$ cat src/rtl/stick_pkg.sv
`default_nettype none
// ============================================================================
// stick_pkg : shared header layout, state encoding for frame_packetizer_mux
// Config macro: STICK_FMUX_TSTAMP_EN (adds a timestamp header word)
// Rev 1.0
// ============================================================================
package stick_pkg;

    localparam logic [7:0] HDR_MAGIC = 8'hA5;

`ifdef STICK_FMUX_TSTAMP_EN
    localparam int HDR_WORDS = 3;
`else
    localparam int HDR_WORDS = 2;
`endif

    localparam int HDR_MAGIC_LSB = 24;
    localparam int HDR_CH_LSB    = 20;
    localparam int HDR_SEQ_LSB   = 0;
    localparam int HDR_LEN_LSB   = 0;

    typedef enum logic [1:0] {
        IDLE  = 2'd0,
        HDR   = 2'd1,
        PAY   = 2'd2,
        DRAIN = 2'd3
    } fmux_state_t;

endpackage
`default_nettype wire

$ cat src/rtl/frame_packetizer_mux_rr_arbiter.sv
`default_nettype none
// ============================================================================
// rr_arbiter : combinational round-robin pick, search starts just above i_ptr
// Rev 1.0
// ============================================================================
module rr_arbiter #(
    parameter int N_CH = 4
) (
    input  logic [N_CH-1:0] i_req,
    input  logic [3:0]      i_ptr,
    output logic [N_CH-1:0] o_gnt,
    output logic [3:0]      o_idx,
    output logic            o_any
);

    logic       w_hi_any;
    logic [3:0] w_hi_idx;
    logic       w_lo_any;
    logic [3:0] w_lo_idx;

    // Descending scan leaves the lowest requester above and at/below the pointer.
    always_comb begin
        w_hi_any = 1'b0;
        w_hi_idx = '0;
        w_lo_any = 1'b0;
        w_lo_idx = '0;
        for (int c = N_CH - 1; c >= 0; c--) begin
            if (i_req[c] && (4'(c) > i_ptr)) begin
                w_hi_any = 1'b1;
                w_hi_idx = 4'(c);
            end
            if (i_req[c] && (4'(c) <= i_ptr)) begin
                w_lo_any = 1'b1;
                w_lo_idx = 4'(c);
            end
        end
    end

    always_comb begin
        o_any = w_hi_any | w_lo_any;
        o_idx = w_hi_any ? w_hi_idx : w_lo_idx;
        o_gnt = '0;
        for (int c = 0; c < N_CH; c++) begin
            o_gnt[c] = o_any && (o_idx == 4'(c));
        end
    end

endmodule
`default_nettype wire

$ cat src/rtl/frame_packetizer_mux.sv
`default_nettype none
// ============================================================================
// frame_packetizer_mux : round-robin N_CH frame collector emitting tagged packets
// Config macro: STICK_FMUX_TSTAMP_EN (timestamp header word)
// Rev 1.0
// ============================================================================
module frame_packetizer_mux
    import stick_pkg::*;
#(
    parameter int         N_CH      = 4,
    parameter int         DW        = 32,
    parameter int         MAX_WORDS = 4096,
    parameter int         SZW       = 16,
    parameter logic [7:0] MAGIC     = HDR_MAGIC
) (
    input  logic                sys_clk,
    input  logic                rst,
    input  logic [N_CH-1:0]     i_frame_ready,
    input  logic [N_CH*SZW-1:0] i_frame_size,
    input  logic [N_CH*DW-1:0]  i_in_data,
    input  logic [N_CH-1:0]     i_in_vld,
    output logic [N_CH-1:0]     o_in_rdy,
    output logic [DW-1:0]       o_tx_data,
    output logic                o_tx_vld,
    output logic                o_tx_sop,
    output logic                o_tx_eop,
    input  logic                i_tx_rdy,
    output logic [SZW-1:0]      o_pkt_len,
    output logic [15:0]         o_drop_cnt,
    output logic                o_err_oversize
);

    localparam logic [SZW-1:0] C_MAXW     = SZW'(MAX_WORDS);
    localparam logic [SZW-1:0] C_ONE      = SZW'(1);
    localparam logic [SZW-1:0] C_HDR_LAST = SZW'(HDR_WORDS - 1);

    fmux_state_t               state_q;
    logic [N_CH-1:0]           pend_q;
    logic [N_CH-1:0][SZW-1:0]  size_q;
    logic [3:0]                rr_q;
    logic [3:0]                g_q;
    logic [15:0]               seq_q;
    logic [15:0]               hseq_q;
    logic [15:0]               drop_q;
    logic [SZW-1:0]            fwd_q;
    logic [SZW-1:0]            rem_q;
    logic [SZW-1:0]            cnt_q;
    logic [SZW-1:0]            len_q;
    logic                      err_q;

    logic [N_CH-1:0]           w_gnt;
    logic [3:0]                w_gidx;
    logic                      w_any;
    logic                      w_grant;
    logic [SZW-1:0]            w_size_g;
    logic [SZW-1:0]            w_fwd_g;
    logic [4:0]                w_ndrop;
    logic [16:0]               w_drop_sum;
    logic                      w_pay_vld;
    logic [DW-1:0]             w_pay_data;
    logic [DW-1:0]             w_hdr_word;
    logic                      w_xfer;

    rr_arbiter #(.N_CH(N_CH)) u_arb (
        .i_req (pend_q),
        .i_ptr (rr_q),
        .o_gnt (w_gnt),
        .o_idx (w_gidx),
        .o_any (w_any)
    );

    assign w_grant = (state_q == IDLE) && w_any;
    assign w_fwd_g = (w_size_g > C_MAXW) ? C_MAXW : w_size_g;
    assign w_xfer  = o_tx_vld & i_tx_rdy;

    always_comb begin
        w_size_g   = '0;
        w_pay_vld  = 1'b0;
        w_pay_data = '0;
        for (int c = 0; c < N_CH; c++) begin
            if (w_gidx == 4'(c)) w_size_g = size_q[c];
            if (g_q == 4'(c)) begin
                w_pay_vld  = i_in_vld[c];
                w_pay_data = i_in_data[c*DW +: DW];
            end
        end
    end

    // A pulse on the channel being granted this cycle re-arms it instead of dropping.
    always_comb begin
        w_ndrop = '0;
        for (int c = 0; c < N_CH; c++) begin
            if (i_frame_ready[c] && pend_q[c] && !(w_grant && w_gnt[c])) w_ndrop = w_ndrop + 5'd1;
        end
        w_drop_sum = {1'b0, drop_q} + {12'h0, w_ndrop};
    end

`ifdef STICK_FMUX_TSTAMP_EN
    logic [31:0] ts_free_q;
    logic [31:0] ts_q;

    always_ff @(posedge sys_clk) begin
        if (rst) begin
            ts_free_q <= '0;
            ts_q      <= '0;
        end else begin
            ts_free_q <= ts_free_q + 32'd1;
            if (w_grant) ts_q <= ts_free_q;
        end
    end
`endif

    always_comb begin
        w_hdr_word = '0;
        case (cnt_q[1:0])
            2'd0: begin
                w_hdr_word[HDR_MAGIC_LSB +: 8] = MAGIC;
                w_hdr_word[HDR_CH_LSB +: 4]    = g_q;
                w_hdr_word[HDR_SEQ_LSB +: 16]  = hseq_q;
            end
            2'd1: w_hdr_word[HDR_LEN_LSB +: 16] = 16'(fwd_q);
`ifdef STICK_FMUX_TSTAMP_EN
            2'd2: w_hdr_word = DW'(ts_q);
`endif
            default: ;
        endcase
    end

    always_comb begin
        o_tx_vld  = 1'b0;
        o_tx_data = '0;
        o_tx_sop  = 1'b0;
        o_tx_eop  = 1'b0;
        o_in_rdy  = '0;
        case (state_q)
            HDR: begin
                o_tx_vld  = 1'b1;
                o_tx_data = w_hdr_word;
                o_tx_sop  = (cnt_q == '0);
                o_tx_eop  = (cnt_q == C_HDR_LAST) && (fwd_q == '0);
            end
            PAY: begin
                o_tx_vld  = w_pay_vld;
                o_tx_data = w_pay_data;
                o_tx_eop  = (cnt_q == fwd_q - C_ONE);
                for (int c = 0; c < N_CH; c++) o_in_rdy[c] = (g_q == 4'(c)) && i_tx_rdy;
            end
            DRAIN: begin
                for (int c = 0; c < N_CH; c++) o_in_rdy[c] = (g_q == 4'(c));
            end
            default: ;
        endcase
    end

    always_ff @(posedge sys_clk) begin
        if (rst) begin
            state_q <= IDLE;
            pend_q  <= '0;
            size_q  <= '0;
            rr_q    <= '0;
            g_q     <= '0;
            seq_q   <= '0;
            hseq_q  <= '0;
            drop_q  <= '0;
            fwd_q   <= '0;
            rem_q   <= '0;
            cnt_q   <= '0;
            len_q   <= '0;
            err_q   <= 1'b0;
        end else begin
            for (int c = 0; c < N_CH; c++) begin
                if (w_grant && w_gnt[c]) pend_q[c] <= 1'b0;
                if (i_frame_ready[c] && (!pend_q[c] || (w_grant && w_gnt[c]))) begin
                    pend_q[c] <= 1'b1;
                    size_q[c] <= i_frame_size[c*SZW +: SZW];
                end
            end
            drop_q <= w_drop_sum[16] ? 16'hFFFF : w_drop_sum[15:0];

            case (state_q)
                IDLE: begin
                    if (w_grant) begin
                        state_q <= HDR;
                        g_q     <= w_gidx;
                        rr_q    <= w_gidx;
                        hseq_q  <= seq_q;
                        seq_q   <= seq_q + 16'd1;
                        fwd_q   <= w_fwd_g;
                        rem_q   <= w_size_g - w_fwd_g;
                        len_q   <= SZW'((HDR_WORDS + int'(w_fwd_g)) * 4);
                        cnt_q   <= '0;
                        if (w_size_g > C_MAXW) err_q <= 1'b1;
                    end
                end
                HDR: begin
                    if (w_xfer) begin
                        if (cnt_q == C_HDR_LAST) begin
                            cnt_q   <= '0;
                            state_q <= (fwd_q == '0) ? IDLE : PAY;
                        end else begin
                            cnt_q <= cnt_q + C_ONE;
                        end
                    end
                end
                PAY: begin
                    if (w_xfer) begin
                        if (cnt_q == fwd_q - C_ONE) state_q <= (rem_q == '0) ? IDLE : DRAIN;
                        else                        cnt_q   <= cnt_q + C_ONE;
                    end
                end
                DRAIN: begin
                    if (w_pay_vld) begin
                        rem_q <= rem_q - C_ONE;
                        if (rem_q == C_ONE) state_q <= IDLE;
                    end
                end
                default: state_q <= IDLE;
            endcase
        end
    end

    assign o_pkt_len      = len_q;
    assign o_drop_cnt     = drop_q;
    assign o_err_oversize = err_q;

endmodule
`default_nettype wire

$ cat config.mk
export PLATFORM = asap7
export DESIGN_NAME = frame_packetizer_mux
export DESIGN_NICKNAME = d
export VERILOG_FILES = /design/src/rtl/stick_pkg.sv /design/src/rtl/frame_packetizer_mux_rr_arbiter.sv /design/src/rtl/frame_packetizer_mux.sv
export SDC_FILE = /design/constraint.sdc
export NUM_CORES = 1
export LEC_CHECK = 0
export BUFFER_PORTS_ARGS = -buffer_cell BUFx4_ASAP7_75t_R
export CAP_MARGIN = 10
export CORE_UTILIZATION = 55
export CORNER = BC
export CTS_CLUSTER_SIZE = 8
export DETAILED_ROUTE_END_ITERATION = 12
export GPL_TIMING_DRIVEN = 0
export PLACE_DENSITY = 0.91
export RECOVER_POWER = 100
export SKIP_CTS_REPAIR_TIMING = 1
export SYNTH_ARGS = -nofsm -noshare
export SYNTH_HDL_FRONTEND = slang
export SYNTH_HIERARCHICAL = 1
export SYNTH_MINIMUM_KEEP_SIZE = 0
export SYNTH_SLANG_ARGS = --single-unit
export TNS_END_PERCENT = 10
$ cat constraint.sdc
# times in ps, capacitances in fF
create_clock -name sys_clk -period 1540 [get_ports sys_clk]
set_input_delay 154 -clock sys_clk [delete_from_list [all_inputs] [get_ports sys_clk]]
set_output_delay 154 -clock sys_clk [all_outputs]
set_load 3 [all_outputs]
==> flow_summary.yaml, run 1 <==
place:
  post-place-ws_ps: 915
  dp.cells: 1682
  dp_hpwl_mm: 3.54
  placed_area_sq_um: 191
  port_buffers: 269
  globalplace.congestion: 0.635
critical_path:
  path_class: "reg2reg"
  cp_data_required_time_ps: 1592
  cp_cell_sequence: "INVx1 > AND2x4 > OAI22x1 > AO221x1 > AND3x1 > BUFx2 > AO21x1 > BUFx2 > INVx1 > AND2x2 > FAx1 > OR4x1 > XNOR2x2 > FAx1 > INVx1 > MAJx2 > OR5x1 > OR4x1 > OR2x2 > BUFx2 > AOI21x1"
  worstSetupPathDepth: 21
  critical_path_peak_fanout: 12
  crit_path_max_incr_delay_ps: 48
  startpoint_type: "flip-flop"
  crit_arrival_ps: 705
  critPathTopFamily: "simple AND/OR/NAND/NOR gates"
  timing.critical_path.buf_inv: 6
  critPathCaptureType: "flip-flop"
  critical_path.slowest_cell: "OR5x1"
  ff2ff_path_depth: 21
synth:
  yosys.area.top_type_share: 0.329
  synth-seq-area-share: 0.329
  ys_ff_latch: 180
  synth_warnings: 33
  yosys-top-cells-area: "DFFHQNx1, OA211x2, NAND2x1"
  netlist_instances: 1286
  proportion_of_register_bits_with_asynchronous_set_or_reset_after_synthesis: 0
  netlist.top_cell.by_area: "DFFHQNx1"
  yosys.cell_types.count: 47
  post_synth_instance_area_sq_um: 159
  synth.avg_cell_area_sq_um: 0.124
  synthFlopType: "DFFHQNx1"
global_routing:
  first_global_vias: 12900
  global_route.overflow_total: 0
  global_route.usage.total: 0.145
  global_route_wire_length_before_repair_mm: 6.76
  grt_start_max_net_pins: 20
sta:
  maxSlewHeadroom: 0.774
  clock.fmax_ghz: 1.53
  finalWorstPathRequiredPeriod_ps: 654
  final-setup-viol-count: 0
  final-max-slew-violation-count: 0
  timing.final.ws_setup_ps: 886
  tns_setup_ps: 0
  timing_hold_violations_final: 0
  rsz0062_at_grt: "false"
  timing_worst_slew_pin_value_ps: 72.2
  finClkSkew_ps: 5.50
  post_route_fraction_of_the_period_consumed_by_the_critical_path: 0.425
finish:
  stdcell_area_sq_um: 197
  n_fill_cell: 1398
  drive_gt1_frac: 0.433
  finish.net_count: 1783
  antenna_cells_inserted: 0
  final_cells: 1714
  areaGrowthSynthToFinish_pct: 23.6
  postLayoutCoreUtil: 0.694
power:
  leakage_uw: 0.128
  power_density_nw_per_um2: 5320
  worst_ir_drop_vdd_mv: 1.84
die:
  fp-row-count: 62
  full_die_area_sq_um: 362
  die_y_um: 19.0
  die_w_um: 19.0
  i_o_pins: 275
  core_area_sq_um: 284
  initial_core_util: 0.562
route:
  final_antenna_net_count: 0
  drtIter0Drc: 415
  routed-via-count: 14000
  route.final.wire_length_mm: 4.45
  drc_errors: 0
  detail_route.wl_per_cell_um: 2.60
  detail_route.vias_per_cell: 8.16
  m2_length_mm: 1.41
  route.m4.wl_um: 629
  drt-pass1-iter-count: 6
  m3_length_mm: 2.23
outcome:
  outcome: "finished clean"
cts:
  numClockSinks: 180
  cts_root_buffer: "BUFx4"
  tritoncts_clock_tree: "built"
  clock_latency_ps: 65
  ctsHtreeMaxLevel: 4
  clock_path_buffers: 2
  cts_buffers: 17
  cts.reportedPaths.clkPinSlew_ps: 14
hold_path:
  min-delay-path-class: "reg2reg"
  whs_path_depth: 1
run:
  max-cap-violations: 0
==> final cells by class <==
type | count | area (sq um) | share of cell area
tap | 124 | 3.62 | 0.0183
clock inverter | 14 | 3.32 | 0.0169
sequential | 180 | 52.5 | 0.266
buffer | 102 | 7.46 | 0.0379
inverter | 156 | 6.82 | 0.0346
clock buffer | 18 | 3.81 | 0.0193
tie | 5 | 0.219 | 0.00111
multi-input combinational | 846 | 91.9 | 0.466
timing repair buffer | 269 | 27.5 | 0.139
==> sequential cells by signal, indices dropped and copies added, names as in the netlist, 2 cells and up <==
name / count
state_q: 2
o_drop_cnt: 16
size_q: 64
g_q: 4
seq_q: 16
pend_q: 4
cnt_q: 16
rem_q: 16
o_pkt_len: 12
fwd_q: 13
hseq_q: 16
==> where the power goes <==
part,internal (uW),switching (uW)
registers,242,29.1
logic,301,314
clock network,79.4,82.9
==> cell usage in the layout (no fill, tap or decap), drive strengths merged, types with 8 or more instances in the layout <==
master	synthesis	routed
OR2	27	27
AND2	39	39
XOR2	12	12
OR3	37	37
AOI21	34	34
AO32	27	27
OAI21	16	16
AO21	79	79
NOR2	19	19
AO222	13	13
DFFHQN	180	180
AO22	42	42
INV	156	162
NAND2	140	140
OA211	123	123
BUF	102	389
AND3	52	52
AND5	9	9
OR4	19	19
CKINVDC	0	8
OA21	33	33
AND4	24	24
XNOR2	27	27
AO221	43	43
==> Yosys cell counts (5+ instances only) <==
master    instances
AND4x1           22
AO33x2            5
INVx1           155
XNOR2x2          27
OR5x1             5
OR4x1            17
NAND2x1         140
OR2x2            27
BUFx2            93
AO21x1           78
OA211x2         123
AND3x1           51
NOR2x1           19
AND5x1            8
OAI21x1          16
AO32x1           27
AND2x2           38
AO22x1           42
AO222x2          13
AO221x1          41
OR3x1            37
AOI21x1          34
DFFHQNx1        180
OA21x2           33
XOR2x2           12
==> per-stage QoR <==
stage | total power [uW] | hold WS, ps
after floorplan | 769 | 40.6
after global placement | 880 | 42.1
after detailed placement | 887 | 42.8
after CTS | 1050 | 43.1
after global routing | 1070 | 44.5
final | 1050 | 43.4
==> per-layer routing <==
metal | global-route usage | vias to the layer above
M2 | 0.302 | 7332
M5 | 0.0427 | 2
M7 | 0 | -
M4 | 0.0476 | 159
M1 | - | 5202
M3 | 0.310 | 1287
M6 | 0 | 0
==> final timing paths <==
| path | from | end | slack [ps] |
|---|---|---|---|
| max | g_q[1] | o_drop_cnt[1] | 886 |
| min | o_drop_cnt[15] | o_drop_cnt[14] | 43 |
| max reg2reg | g_q[1] | o_drop_cnt[1] | 886 |
| min reg2reg | o_drop_cnt[15] | o_drop_cnt[14] | 43 |
==> cell families after synthesis <==
| logic type | share of synthesized area |
|---|---|
| flip-flops | 0.329 |
| adder cells (fa/ha/maj) | 0.00467 |
| other | 0.000549 |
| AND/OR/NAND/NOR | 0.217 |
| buffers and inverters | 0.0922 |
| XOR/XNOR | 0.0392 |
| AO/OA/AOI/OAI | 0.317 |
Note: power is estimated with default switching activity, not from simulation.
==> inputs of run 2 (changes only) <==
==> constraint.sdc (replaced) <==
# times in ps, capacitances in fF
create_clock -name sys_clk -period 610 [get_ports sys_clk]
set_input_delay 61 -clock sys_clk [delete_from_list [all_inputs] [get_ports sys_clk]]
set_output_delay 61 -clock sys_clk [all_outputs]
set_load 3 [all_outputs]
==> flow_summary.yaml, run 2 (synthesis results as in run 1) <==
critical_path:
  ff2ff_path_depth: 21
  startpoint_type: "flip-flop"
  crit_arrival_ps: 639
  rrSetupSlack_ps: 22
  path_class: "reg2reg"
  critPathCaptureType: "flip-flop"
  cp_data_required_time_ps: 661
  critical_path_peak_fanout: 12
sta:
  rsz0062_at_grt: "false"
  finalWorstPathRequiredPeriod_ps: 588
  timing.final.ws_setup_ps: 22.5
  timing_hold_violations_final: 0
  clock.fmax_ghz: 1.70
  timing_worst_slew_pin_value_ps: 56.6
  tns_setup_ps: 0
  hold_slack_ps: 19.1
  maxSlewHeadroom: 0.823
  final-max-slew-violation-count: 0
  finClkSkew_ps: 5.87
  post_route_fraction_of_the_period_consumed_by_the_critical_path: 0.963
  final-setup-viol-count: 0
route:
  drtIter0Drc: 458
  routed-via-count: 14100
  final_antenna_net_count: 0
  detail_route.vias_per_cell: 8.19
  drc_errors: 0
  drt-pass1-iter-count: 6
  detail_route.wl_per_cell_um: 2.60
  route.final.wire_length_mm: 4.47
power:
  leakage_uw: 0.129
  post-layout-total-power_uw: 2660
  worst_ir_drop_vdd_mv: 4.64
  power_density_nw_per_um2: 13400
die:
  die_w_um: 19.0
  i_o_pins: 275
  core_area_sq_um: 284
  die_y_um: 19.0
  fp-row-count: 62
  full_die_area_sq_um: 362
  initial_core_util: 0.562
place:
  dp_hpwl_mm: 3.54
  post-place-ws_ps: -15.1
  globalplace.congestion: 0.635
  port_buffers: 269
global_routing:
  grtUsagem3: 0.310
  grt_util_m4: 0.0476
  grt_start_max_net_pins: 20
  global_route.usage.total: 0.145
  global_route_wire_length_before_repair_mm: 6.76
  first_global_vias: 12900
  global_route.overflow_total: 0
  grt.busiest_layer: "M3"
  m2_track_usage_gr: 0.302
cts:
  cts_root_buffer: "BUFx4"
  numClockSinks: 180
  clock_path_buffers: 2
  cts_buffers: 17
  ctsHtreeMaxLevel: 4
  cts.reportedPaths.clkPinSlew_ps: 15
  tritoncts_clock_tree: "built"
  clock_latency_ps: 65
finish:
  antenna_cells_inserted: 0
  sequential_cell_area_sq_um: 52.5
  largest_register_ff_count: 64
  registers.top_by_ff_count: "size_q"
  final_common_cell: "BUFx4"
  n_fill_cell: 1398
  layout.cells.most_common_list: "BUFx4, DFFHQNx1, INVx1"
  areaGrowthSynthToFinish_pct: 24.0
  multi_input_comb_area_sq_um: 91.9
  postLayoutCoreUtil: 0.696
  finish.net_count: 1787
  drive_gt1_frac: 0.438
hold_path:
  min-delay-path-class: "in2reg"
  whs_path_depth: 2
run:
  max-cap-violations: 0
outcome:
  outcome: "finished clean"
run 2: per-layer routing:
metal | routed length [um] | vias up
M2 | 1400 | 7369
M3 | 2240 | 1321
M7 | 0 | -
M4 | 643 | 174
M1 | - | 5210
M5 | 187 | 2
M6 | 0 | 0
run 2: area by class of cell:
type | instances | share of cell area
inverters | 156 | 0.0349
clock buffers | 18 | 0.0193
well taps | 124 | 0.0183
repair buffers | 273 | 0.141
multi-input cells | 846 | 0.465
plain buffers | 102 | 0.0382
clock inverters | 14 | 0.0168
flip-flops and latches | 180 | 0.266
tie cells | 5 | 0.00111
run 2: final timing paths:
kind | from | endpoint
max | g_q[1] | o_drop_cnt[1]
min | i_frame_ready[3] | pend_q[3]
max reg2reg | g_q[1] | o_drop_cnt[1]
min reg2reg | o_drop_cnt[15] | o_drop_cnt[14]
run 2: through the flow:
| step | std cells | area (sq um) |
|---|---|---|
| global route | 1718 | 198 |
| CTS | 1714 | 198 |
| finish | 1718 | 198 |
| detailed placement | 1682 | 191 |
| floorplan | 1289 | 160 |
| global placement | 1682 | 191 |
run 2: power by group:
group | total, uW | internal [uW] | switching (uW)
sequential | 687 | 612 | 74.7
combinational | 1560 | 764 | 794
clock | 410 | 200 | 209
run 2: critical path, cell delays in order, from the launching register on:
cell	delay, ps
DFFHQNx1	51
INVx3	19
OA21x2	19
OR3x1	20
AO221x2	27
AND3x1	14
BUFx2	22
AO21x1	27
BUFx3	24
INVx1	13
AND2x2	20
FAx1	45
OR4x1	35
XNOR2x2	22
FAx1	26
INVx1	13
MAJx2	24
OR5x1	48
OR4x2	44
OR2x2	23
BUFx6f	18
AOI21x1	11
